==> config.mk <==
export PLATFORM = ihp-sg13g2
export DESIGN_NAME = cpu_ula_seq
export DESIGN_NICKNAME = d
export VERILOG_FILES = /design/src/rtl/cpu_ula_pkg.sv /design/src/rtl/cpu_ula_mul_iter.sv /design/src/rtl/cpu_ula_seq.sv
export SDC_FILE = /design/constraint.sdc
export NUM_CORES = 1
export LEC_CHECK = 0
export BUFFER_PORTS_ARGS = -buffer_cell sg13g2_buf_4
export CORE_UTILIZATION = 25
export DETAILED_ROUTE_END_ITERATION = 12
export PLACE_DENSITY = 0.45
export SYNTH_ARGS = -nofsm -noshare
export SYNTH_HDL_FRONTEND = slang
export SYNTH_SLANG_ARGS = --single-unit
==> constraint.sdc <==
create_clock -name clk -period 5.62 [get_ports clk]
set_input_delay 1.124 -clock clk [delete_from_list [all_inputs] [get_ports clk]]
set_output_delay 1.124 -clock clk [all_outputs]
set_load 0.1 [all_outputs]
==> src/rtl/cpu_ula_pkg.sv <==
// Shared opcode and FSM state definitions for the sequential ALU and its multiplier.
package cpu_ula_pkg;

    localparam logic [2:0] OP_ADD  = 3'b001;
    localparam logic [2:0] OP_ADDI = 3'b010;
    localparam logic [2:0] OP_SUB  = 3'b011;
    localparam logic [2:0] OP_SUBI = 3'b100;
    localparam logic [2:0] OP_MUL  = 3'b101;

    typedef enum logic [1:0] {
        S_IDLE   = 2'd0,
        S_CALC   = 2'd1,
        S_MUL    = 2'd2,
        S_FINISH = 2'd3
    } state_t;

    function automatic logic is_legal_op(input logic [2:0] op);
        return (op == OP_ADD) || (op == OP_ADDI) || (op == OP_SUB) ||
               (op == OP_SUBI) || (op == OP_MUL);
    endfunction

endpackage

==> src/rtl/cpu_ula_mul_iter.sv <==
// Iterative shift-add multiplier, one multiplier bit per clock, WIDTH iterations after load.
module cpu_ula_mul_iter #(
    parameter int WIDTH = 16
) (
    input  logic                 clk,
    input  logic                 rst,
    input  logic                 i_start,
    input  logic [WIDTH-1:0]     i_a,
    input  logic [WIDTH-1:0]     i_b,
    output logic                 o_done,
    output logic [2*WIDTH-1:0]   o_product
);

    localparam int CW = $clog2(WIDTH);

    logic                 r_run;
    logic [CW-1:0]        r_cnt;
    logic [2*WIDTH-1:0]   r_acc;
    logic [2*WIDTH-1:0]   r_mcand;
    logic [WIDTH-1:0]     r_mplier;

    logic [2*WIDTH-1:0]   w_acc_nxt;
    logic                 w_last;

    assign w_acc_nxt = r_mplier[0] ? (r_acc + r_mcand) : r_acc;
    assign w_last    = r_run && (r_cnt == CW'(WIDTH - 1));

    // o_done marks the edge that performs the final iteration, so the
    // product presented alongside it already includes that last step.
    assign o_done    = w_last;
    assign o_product = w_acc_nxt;

    always_ff @(posedge clk or posedge rst) begin
        if (rst) begin
            r_run    <= 1'b0;
            r_cnt    <= '0;
            r_acc    <= '0;
            r_mcand  <= '0;
            r_mplier <= '0;
        end else if (i_start) begin
            r_run    <= 1'b1;
            r_cnt    <= '0;
            r_acc    <= '0;
            r_mcand  <= {{WIDTH{1'b0}}, i_a};
            r_mplier <= i_b;
        end else if (r_run) begin
            r_acc    <= w_acc_nxt;
            r_mcand  <= r_mcand << 1;
            r_mplier <= r_mplier >> 1;
            r_cnt    <= r_cnt + CW'(1);
            if (w_last) r_run <= 1'b0;
        end
    end

endmodule

==> src/rtl/cpu_ula_seq.sv <==
// Handshaked ALU: single-cycle add/sub family plus iterative MUL, registered result and flags.
module cpu_ula_seq
    import cpu_ula_pkg::*;
#(
    parameter int WIDTH     = 16,
    parameter int IMM_WIDTH = 7
) (
    input  logic              clk,
    input  logic              rst,
    input  logic              start,
    input  logic [2:0]        op_code,
    input  logic [WIDTH-1:0]  src1,
    input  logic [WIDTH-1:0]  src2,
    output logic              busy,
    output logic              done,
    output logic              illegal_op,
    output logic [WIDTH-1:0]  op_result,
    output logic              zero,
    output logic              carry,
    output logic              overflow
);

    state_t r_state, w_next;

    logic [WIDTH-1:0] r_a, r_b;
    logic [2:0]       r_op;
    logic [WIDTH-1:0] r_res;
    logic             r_zero, r_carry, r_ovf, r_illegal;

    logic             w_accept, w_legal, w_mul_start, w_mul_done;
    logic [2*WIDTH-1:0] w_mul_prod;
    logic [WIDTH-1:0] w_imm, w_opb, w_as_res;
    logic [WIDTH:0]   w_sum;
    logic             w_sign, w_is_imm, w_is_sub, w_as_carry, w_as_ovf;

    assign w_accept    = start && (r_state == S_IDLE || r_state == S_FINISH);
    assign w_legal     = is_legal_op(op_code);
    assign w_mul_start = w_accept && w_legal && (op_code == OP_MUL);

    cpu_ula_mul_iter #(.WIDTH(WIDTH)) u_mul (
        .clk       (clk),
        .rst       (rst),
        .i_start   (w_mul_start),
        .i_a       (src1),
        .i_b       (src2),
        .o_done    (w_mul_done),
        .o_product (w_mul_prod)
    );

    // Sign-magnitude immediate: the sign flips the direction of ADDI/SUBI.
    assign w_imm    = {{(WIDTH-IMM_WIDTH+1){1'b0}}, r_b[IMM_WIDTH-2:0]};
    assign w_sign   = r_b[IMM_WIDTH-1];
    assign w_is_imm = (r_op == OP_ADDI) || (r_op == OP_SUBI);
    assign w_is_sub = (r_op == OP_SUB) || (r_op == OP_ADDI && w_sign) ||
                      (r_op == OP_SUBI && !w_sign);
    assign w_opb    = w_is_imm ? w_imm : r_b;
    assign w_sum    = w_is_sub ? ({1'b0, r_a} - {1'b0, w_opb})
                               : ({1'b0, r_a} + {1'b0, w_opb});
    assign w_as_res   = w_sum[WIDTH-1:0];
    assign w_as_carry = w_sum[WIDTH];
    assign w_as_ovf   = w_is_sub
        ? ((r_a[WIDTH-1] != w_opb[WIDTH-1]) && (w_as_res[WIDTH-1] != r_a[WIDTH-1]))
        : ((r_a[WIDTH-1] == w_opb[WIDTH-1]) && (w_as_res[WIDTH-1] != r_a[WIDTH-1]));

    always_ff @(posedge clk or posedge rst) begin
        if (rst) r_state <= S_IDLE;
        else     r_state <= w_next;
    end

    always_comb begin
        w_next = r_state;
        case (r_state)
            S_IDLE, S_FINISH: begin
                if (start)
                    w_next = !w_legal ? S_IDLE : ((op_code == OP_MUL) ? S_MUL : S_CALC);
                else
                    w_next = S_IDLE;
            end
            S_CALC:  w_next = S_FINISH;
            S_MUL:   if (w_mul_done) w_next = S_FINISH;
            default: w_next = S_IDLE;
        endcase
    end

    always_comb begin
        busy = (r_state == S_CALC) || (r_state == S_MUL);
        done = (r_state == S_FINISH);
    end

    always_ff @(posedge clk or posedge rst) begin
        if (rst) begin
            r_a       <= '0;
            r_b       <= '0;
            r_op      <= '0;
            r_res     <= '0;
            r_zero    <= 1'b0;
            r_carry   <= 1'b0;
            r_ovf     <= 1'b0;
            r_illegal <= 1'b0;
        end else begin
            r_illegal <= w_accept && !w_legal;
            if (w_accept && w_legal) begin
                r_a  <= src1;
                r_b  <= src2;
                r_op <= op_code;
            end
            if (r_state == S_CALC) begin
                r_res   <= w_as_res;
                r_zero  <= (w_as_res == '0);
                r_carry <= w_as_carry;
                r_ovf   <= w_as_ovf;
            end else if (r_state == S_MUL && w_mul_done) begin
                r_res   <= w_mul_prod[WIDTH-1:0];
                r_zero  <= (w_mul_prod[WIDTH-1:0] == '0);
                r_carry <= |w_mul_prod[2*WIDTH-1:WIDTH];
                r_ovf   <= 1'b0;
            end
        end
    end

    assign op_result  = r_res;
    assign zero       = r_zero;
    assign carry      = r_carry;
    assign overflow   = r_ovf;
    assign illegal_op = r_illegal;

endmodule

==> impl_summary.md, run 1 <==
Power
The largest voltage drop on the vdd net is 6.011 mV. The share of total power dissipated in combinational logic is 43.0%. The total power per unit cell area is 322.9 nW/um^2. The leakage power of the design is 3523 nW.

The switching power is 2.659 mW. The share of total power in sequential cells is 32.6%. Cell internal power was estimated by the tool at 4.486 mW. Net switching is 37.20% of the power. The clock network accounts for 24.3% of the total power.

Hold path
Counting instances, the worst hold path has a depth of 2. The path with the worst hold slack has its endpoint at u_mul.r_mplier[15]$_DFFE_PP0P_. The startpoint identified for the worst hold timing path is u_mul.r_mplier[15]$_DFFE_PP0P_. The min-delay analysis places its worst path in the category flip-flop to flip-flop.

Global routing
Entering global routing, the biggest net connects 17 pins. The via count of the first global-routing pass was 9925. The first global-routing pass estimated 66640 microns of wire. The global router's overall resource usage is 5.759%. The overflow left after global routing is 0. The initial antenna violation count is 0.

Routing
The count of vias placed by the detailed router is 9555. After detailed routing, the number of remaining DRC violations is 0. The first-pass iteration count of the detailed router is 4. The initial detailed-routing violation count is 526.

The post-route Metal2 wirelength is 22570 microns. Routed signal wires occupy layers up through Metal4. The post-detailed-route wirelength per cell is 28.56 microns. Wire segments on Metal3 add up to 19740 microns in the final route.

The post-detailed-routing wire length is 42890 microns. Dividing the detail-routed via count by the number of cells gives 6.362. The routed design uses 580 microns of Metal4 wire. The number of routed nets with antenna violations is 0.

Finish
Fill cells in the final layout number 5246. Cells with a size suffix above 1 make up 8.189% of the layout. The area added between synthesis and finish is 14.38%. The utilization after layout is 28.87%.

The number of nets in the final layout is 1528. The antenna diode instance count is 0. After routing the design area is 22140 sq um.

Timing
Setup repair after global routing left no endpoint under its margin. The maximum clock skew at final layout is 0.007549 ns. At the pin with the least slew margin, the transition time is 0.4867 ns. The count of final hold-check violations is 0. The number of max-fanout violations in the final report came to 1. Static timing analysis puts the maximum clock frequency at 309.9 MHz. Setup violations remaining at the end of the flow were counted as 0. The count of final max-slew check failures is 0. The final critical path takes up 57.41% of the cycle.

The final critical path time including I/O delays and setup is 3.227 ns. The setup TNS is 0 ns. The relative slew slack is 80.59%.

Synthesis
The main combinational cell family by area after synthesis is simple AND/OR/NAND/NOR gates. Sorting the synthesized cells by area gives the leading types as sg13g2_dfrbpq_1 (36%), sg13g2_o21ai_1 (6.3%), sg13g2_xnor2_1 (5.9%), sg13g2_nor2_1 (5.7%), sg13g2_nand2_1 (5.6%). The number of standard cells after synthesis is 1416. Synthesis inferred 142 register bits.

Of the total synthesized cell area, the portion taken by XOR and XNOR cells is 7.874%. For this run, the number of Yosys warnings is 1. The share of synthesized cell area in and, or, nand and nor gates is 27.19%. Summed over all instances, the cell type with the most area after synthesis is sg13g2_dfrbpq_1. Among all flip-flop cells after synthesis, the most frequent one is sg13g2_dfrbpq_1. The synthesized netlist devotes 16.40% of its cell area to compound gates. The register area share after synthesis is 35.94%. The post-synthesis mux area share is 5.249%. The mean post-synth cell area is 13.67 sq um. After synthesis, the largest area contributor takes up 35.94% of total cell area.

The combined area of all synthesized cells is 19360 sq um. The synthesized netlist net count is 1454. The distinct cell type count of the synthesized netlist is 36.

Placement
At the end of routability-driven placement, the weighted congestion stood at 0.4864. The placed instances occupy a cell area of 19840 sq um. Detailed placement finished with a half-perimeter wire length of 33790 microns.

During placement, the flow inserted port buffers numbering 59.

CTS
The clock root buffer master is sg13g2_buf_16. After clock tree synthesis, the clock-pin slew on the worst setup and hold paths is 0.02 ns. For this design, the CTS-stage hold fixing added 0 buffers. The number of CTS-inserted buffers is 49.

The CTS tree is done. The clock passes through at most 3 buffers. The clock net sink count is 142. Post-CTS repair changed the size of 0 cells.

At the later pin of the worst-skew pair, clock insertion delay measures 0.30 ns. The H-tree depth is 5. The setup fix buffers added after clock tree synthesis is 0.

Critical path
The worst setup path category is flip-flop to flip-flop. Broken down by cell family, the worst path's largest delay share belongs to compound AO/OA/AOI/OAI gates. The number of buffer and inverter instances along the worst setup path is 2. The required time at the worst-slack endpoint is 5.80 ns. The data arrival time of the worst path is 3.40 ns.

Traced cell by cell, the critical path runs through nor2_2, mux2_1, buf_1, buf_1, nor3_1, or4_1, a21o_1, a221oi_1, a21oi_1, a221oi_1, a221oi_1, a221oi_1, or3_2, a21oi_2, nor4_2, a21o_1. In this design, the critical path's most frequently occurring cell is sg13g2_a221oi_1. The reg-to-reg startpoint is r_b[6]$_DFFE_PP0P_. The biggest fanout along the worst timing path is 8. The internal reg-to-reg setup slack is 2.39 ns.

The kind of launch point of the worst setup path is a flip-flop. The capture point of the worst reg-to-reg path is zero$_DFFE_PP0P_. The critical path crosses 16 cells after its start point.

The worst setup path is captured at a flip-flop. For this design, the slowest cell found on the critical path is sg13g2_a221oi_1. The delay of the slowest critical-path stage is 0.34 ns.

For the worst flop-to-flop path, the logic depth is 16.

Die
The standard cell core area is 76690 sq um. The floorplan step set the die height to 313.3 microns. The floorplan has 73 rows. The die covers 98140 sq um. The number of tap instances is 0.

Once the floorplan was initialized, standard cells occupied 25.24% of the core. The die is 313.3 microns wide. The number of placed I/O pins is 60.

Status
The final reports fail on fanout limit. The run finished, with violations left.

Run
The tool flagged a number of max-cap violations equal to 0.
-- registers in the layout, summed over array words and instances (netlist names) --
signal          count
overflow            1
u_mul.r_mcand      32
r_b                16
u_mul.r_cnt         4
zero                1
carry               1
r_state             2
r_op                3
u_mul.r_run         1
u_mul.r_acc        32
u_mul.r_mplier     16
illegal_op          1
op_result          16
r_a                16
-- layout by cell type (no fill, tap or decap), types with 5 or more instances in the layout --
cell type          n
sg13g2_a221oi_1   34
sg13g2_nor3_1     36
sg13g2_and2_1     66
sg13g2_nand3_1    37
sg13g2_buf_4      59
sg13g2_a22oi_1    19
sg13g2_nor2b_1    19
sg13g2_nand4_1    25
sg13g2_a21oi_1   106
sg13g2_xnor2_1    79
sg13g2_nor2_1    152
sg13g2_inv_1      63
sg13g2_or3_1      16
sg13g2_o21ai_1   134
sg13g2_xor2_1     26
sg13g2_nand3b_1    5
sg13g2_buf_16     49
sg13g2_nor4_1     15
sg13g2_a21o_1     20
sg13g2_dfrbpq_1  142
sg13g2_buf_1     108
sg13g2_and4_1      9
sg13g2_and3_1      8
sg13g2_or4_1       5
sg13g2_or2_1      31
sg13g2_nand2b_1   19
sg13g2_mux2_1     56
sg13g2_nand2_1   149
-- logic make-up (layout without fill, tap and decap cells) --
family	count (synthesis)	in the layout
multiplexers	56	56
AO/OA/AOI/OAI	316	316
buffers and inverters	193	279
XOR/XNOR	105	105
AND/OR/NAND/NOR	604	604
flip-flops	142	142
-- worst reg2reg max path, delay by kind of cell, from the launching register on --
kind	cells	stage delay, ns
muxes	1	0.22
AOI/OAI and AO/OA	8	1.53
and+or+nand+nor	5	0.71
buffers and inverters	2	0.41
DFF	1	0.24
-- cell usage after synthesis, drive strengths merged (20+ instances only) --
cell	count
a221oi	34
xnor2	79
a21o	20
dfrbpq	142
xor2	26
nand4	25
or2	31
nand2	150
inv	49
and2	66
o21ai	134
nor3	37
mux2	56
nor2	156
nand3	37
buf	144
a21oi	109
-- power groups by stage --
| stage | Clock, mW | Combinational (mW) | Sequential, mW |
|---|---|---|---|
| after floorplan | 0 | 2.47 | 2.32 |
| after global placement | 0 | 3.08 | 2.34 |
| after detailed placement | 0 | 3.09 | 2.35 |
| after CTS | 1.76 | 3.10 | 2.34 |
| after global routing | 1.81 | 3.44 | 2.39 |
| final | 1.74 | 3.08 | 2.33 |
-- per-layer routing --
| layer | global-route usage [%] | up-vias |
|---|---|---|
| Metal3 | 9.705 | 94 |
| Metal1 | - | 5077 |
| Metal2 | 13.68 | 4384 |
| Metal5 | 0 | - |
| Metal4 | 0 | 0 |
-- worst max path at each step --
stage                             startpoint                end  slack [ns]
after global routing      r_b[6]$_DFFE_PP0P_  carry$_DFFE_PP0P_        2.02
final                     r_b[6]$_DFFE_PP0P_   zero$_DFFE_PP0P_        2.39
after global placement    r_b[6]$_DFFE_PP0P_  carry$_DFFE_PP0P_        2.51
after CTS                 r_b[6]$_DFFE_PP0P_  carry$_DFFE_PP0P_        2.39
after floorplan                          rst  carry$_DFFE_PP0P_        1.87
after detailed placement  r_b[6]$_DFFE_PP0P_  carry$_DFFE_PP0P_        2.43
-- metrics by stage --
step	setup WS, ns	hold slack (ns)	power, mW	cells
after floorplan	1.866	0.2711	4.792	1416
after global placement	2.510	0.2855	5.419	1439
after detailed placement	2.434	0.2925	5.436	1439
after CTS	2.392	0.3012	7.198	1502
after global routing	2.020	0.3281	7.646	1502
final	2.393	0.3019	7.148	1502
-- layout make-up --
| type | instances | area (sq um) | area share, % |
|---|---|---|---|
| Sequential cell | 142 | 6956 | 31.42 |
| Timing Repair Buffer | 167 | 1640 | 7.408 |
| Clock inverter | 14 | 76.20 | 0.3442 |
| Clock buffer | 49 | 2223 | 10.04 |
| Inverter | 49 | 266.7 | 1.205 |
| Multi-Input combinational cell | 1081 | 10980 | 49.59 |
(Power assumes the default switching activity.)
==> inputs of run 2 (changes only) <==
==> constraint.sdc (replaced) <==
create_clock -name clk -period 3 [get_ports clk]
set_input_delay 0.6 -clock clk [delete_from_list [all_inputs] [get_ports clk]]
set_output_delay 0.6 -clock clk [all_outputs]
set_load 0.1 [all_outputs]
==> run 2 against run 1 <==
Compared with the run above:
- the flow still finishes with violations (fanout limit)
- non-clock buffer count increased by 15
- first-iteration DRC count decreased by 15%
- total power increased by 89%
- maximum frequency increased by 19%
- clock-buffer cell count unchanged
- highest routed layer unchanged
- hold slack got worse by 0.0063 ns
==> impl_summary.md, run 2 (same netlist as run 1, synthesis figures left out) <==
Status
The flow ran to the end, but the final reports show violations. The final reports fail on fanout limit.

Routing
The count of vias placed by the detailed router was 9652 (+1.0%). The first-pass iteration count of the detailed router is 5 (+1). The initial detailed-routing violation count is 446 (-15%).

The average via count per standard cell is 6.363 (about the same). The number of routed nets with antenna violations was 0 (unchanged). The routed wire length on Metal3 is 19780 microns (+0.23%). The post-detailed-routing wire length is 43360 microns (+1.1%). The post-detailed-route wirelength per cell came to 28.58 microns (+0.10%). The routed wire length on Metal4 was 628 microns (+8.3%).

The post-route Metal2 wirelength is 22950 microns (+1.7%). The count of unresolved DRC violations after routing is 0 (unchanged).

Die
The vertical die dimension is 313.3 microns (unchanged). The number of tap instances is 0 (unchanged). The number of placed I/O pins came to 60 (unchanged). The standard cell core area is 76690 sq um (unchanged).

The starting density of the core is 25.24% (unchanged). The number of core rows is 73 (unchanged). The width of the chip is 313.3 microns (unchanged).

The area of the die came to 98140 sq um (unchanged).

CTS
The clock latency at the later pin of the worst-skew pair came to 0.29 ns (about the same). The clock-pin transition on the worst setup and hold timing paths came to 0.02 ns (about the same). The H-tree depth came to 5 (unchanged).

The clock tree buffer depth is 3 (unchanged). The clock root buffer master is sg13g2_buf_16. TritonCTS built the clock tree. The post-cts hold buffer count is 0 (unchanged). The clock net sink count is 142 (unchanged). The number of CTS-inserted buffers is 49 (unchanged).

Placement
The placed cell count is 1452 (+0.90%). The number of input and output port buffers inserted is 59 (unchanged). The routability congestion estimate from global placement came to 0.4869 (+0.10%). The half-perimeter wire length of the detailed placement result is 34190 microns (+1.2%).

Timing
Setup repair after global routing left no endpoint under its margin. The setup TNS came to 0 ns (unchanged). The highest attainable clock frequency came to 367.6 MHz (+19%).

The count of final max-slew check failures came to 0 (unchanged). The number of setup violations in the final report came to 0 (unchanged). The number of max-fanout violations in the final report is 1 (unchanged).

The slew at the pin with the worst max-slew slack was 0.4129 ns (-0.07372 ns). The fraction of the cycle the final worst path needs was 90.67% (+33 points). The final critical path time including I/O delays and setup is 2.720 ns (-0.5065 ns).

The relative slew slack is 83.53% (+2.9 points). The count of final hold-check violations came to 0 (unchanged). The maximum clock skew at final layout is 0.006316 ns (-0.001232 ns).

Finish
The antenna diode instance count was 0 (unchanged). The number of standard cells in the final layout excluding fillers was 1517 (+1.0%). The total area of sequential cells is 6956 sq um (unchanged). In the final layout, the registers with the most flip-flops are u_mul.r_acc x32, u_mul.r_mcand x32. The area growth from synthesis to layout is 15.05%.

The filler cell count in the final layout was 5241 (-0.095%). The share of layout cells above drive strength 1 is 8.570% (+0.38 points). The number of nets in the final layout is 1543 (+0.98%).

Leaving out fill and tap cells, the most frequent cells in the layout are sg13g2_nor2_1 (152), sg13g2_nand2_1 (149), sg13g2_dfrbpq_1 (142), sg13g2_o21ai_1 (134), sg13g2_buf_1 (118). Leaving out fill and tap cells, the most frequent cell in the layout is sg13g2_nor2_1. The area occupied by multi-input gates came to 10990 sq um (about the same).

Global routing
The global-route wire length before repair came to 67920 microns (+1.9%). The global router's overall resource usage came to 5.857% (+0.098 points). The initial antenna violation count was 0 (unchanged). The overflow left after global routing was 0 (unchanged). The maximum number of pins on one net before global-route repair is 17 (unchanged). The via count of the first global-routing pass was 10032 (+1.1%).

Critical path
The delay of the slowest critical-path stage is 0.32 ns (-0.02 ns). The data arrival time of the worst path is 2.87 ns (-0.53 ns). The signal on the critical path passes through a22oi_1, nand4_1, or2_1, or4_1, and3_2, a22oi_1, nor2_2, a21o_1, a221oi_1, or3_1, xnor2_1, a21oi_1, nor4_2, a221oi_1. The required time at the worst-slack endpoint came to 3.15 ns (-2.65 ns).

The number of buffer and inverter instances along the worst setup path was 0 (-2). Among all stages on the critical path, the largest delay is contributed by sg13g2_or4_1. The worst setup path category is flip-flop to flip-flop. In this design, the largest share of critical-path delay is due to simple AND/OR/NAND/NOR gates. The biggest fanout along the worst timing path is 8 (unchanged). The worst setup path is launched from a flip-flop. STA classifies the critical path endpoint as a flip-flop.

Power
The total power per unit cell area was 605.5 nW/um^2 (+88%). The leakage power of the design is 3515 nW (-0.22%). The largest voltage drop on the vdd net is 12.40 mV (+110%).

Hold path
The worst hold path class is flip-flop to flip-flop.

Run
The max-capacitance violation count is 0 (unchanged).
[run 2: worst paths after layout]
kind | start | endpoint | slack [ns] | depth (start not counted)
min in group asynchronous | rst | r_op[0]$_DFFE_PP0P_ | 0.61 | 2
setup reg to reg | u_mul.r_acc[10]$_DFFE_PP0P_ | carry$_DFFE_PP0P_ | 0.28 | 14
hold reg to reg | u_mul.r_mplier[15]$_DFFE_PP0P_ | u_mul.r_mplier[15]$_DFFE_PP0P_ | 0.30 | 2
hold / removal | u_mul.r_mplier[15]$_DFFE_PP0P_ | u_mul.r_mplier[15]$_DFFE_PP0P_ | 0.30 | 2
setup / recovery | u_mul.r_acc[10]$_DFFE_PP0P_ | carry$_DFFE_PP0P_ | 0.28 | 14
max in group asynchronous | rst | u_mul.r_mcand[23]$_DFFE_PP0P_ | 1.66 | 5
[run 2: worst min-delay path: cells and delay by family (launching register included)]
family           cells  cell delay [ns]
AO/OA/AOI/OAI        1             0.05
AND/OR/NAND/NOR      1             0.04
flip-flops           1             0.17
[run 2: metal layers]
metal	part of all wire [%]	global-route usage, %
Metal2	53	13.92
Metal3	46	9.801
Metal4	1.4	0.08200
Metal5	0	0
[run 2: stage by stage]
stage | worst slack [ns] | hold slack [ns] | total power [mW] | area [sq um] | utilization, %
final | 0.2800 | 0.2957 | 13.49 | 22270 | 29.04
after global routing | 0.002516 | 0.3217 | 14.41 | 22270 | 29.04
after CTS | 0.1630 | 0.2936 | 13.56 | 22240 | 29.00
after detailed placement | 0.1815 | 0.2863 | 10.24 | 19940 | 26.00
after global placement | 0.2501 | 0.2858 | 10.21 | 19940 | 26.00
after floorplan | 0.5031 | 0.2711 | 8.963 | 19360 | -
[run 2: layout make-up]
type / count / share of cell area [%]
multi-input combinational: 1081 / 49.34
sequential: 142 / 31.23
clock buffer: 49 / 9.980
timing repair buffer: 182 / 7.894
inverter: 49 / 1.206
clock inverter: 14 / 0.3422
[run 2: repair_timing]
action | CTS | global route
hold endpoints to repair | 0 | 0
gates resized for setup | 0 | 3
endpoints found under the setup margin | 0 | 2
setup buffers | 0 | 2
[run 2: where the power goes]
group | switching, mW | internal (mW) | total, mW
sequential | 0.667 | 3.73 | 4.40
combinational | 3.49 | 2.33 | 5.82
clock | 0.880 | 2.38 | 3.26
total | 5.04 | 8.44 | 13.5
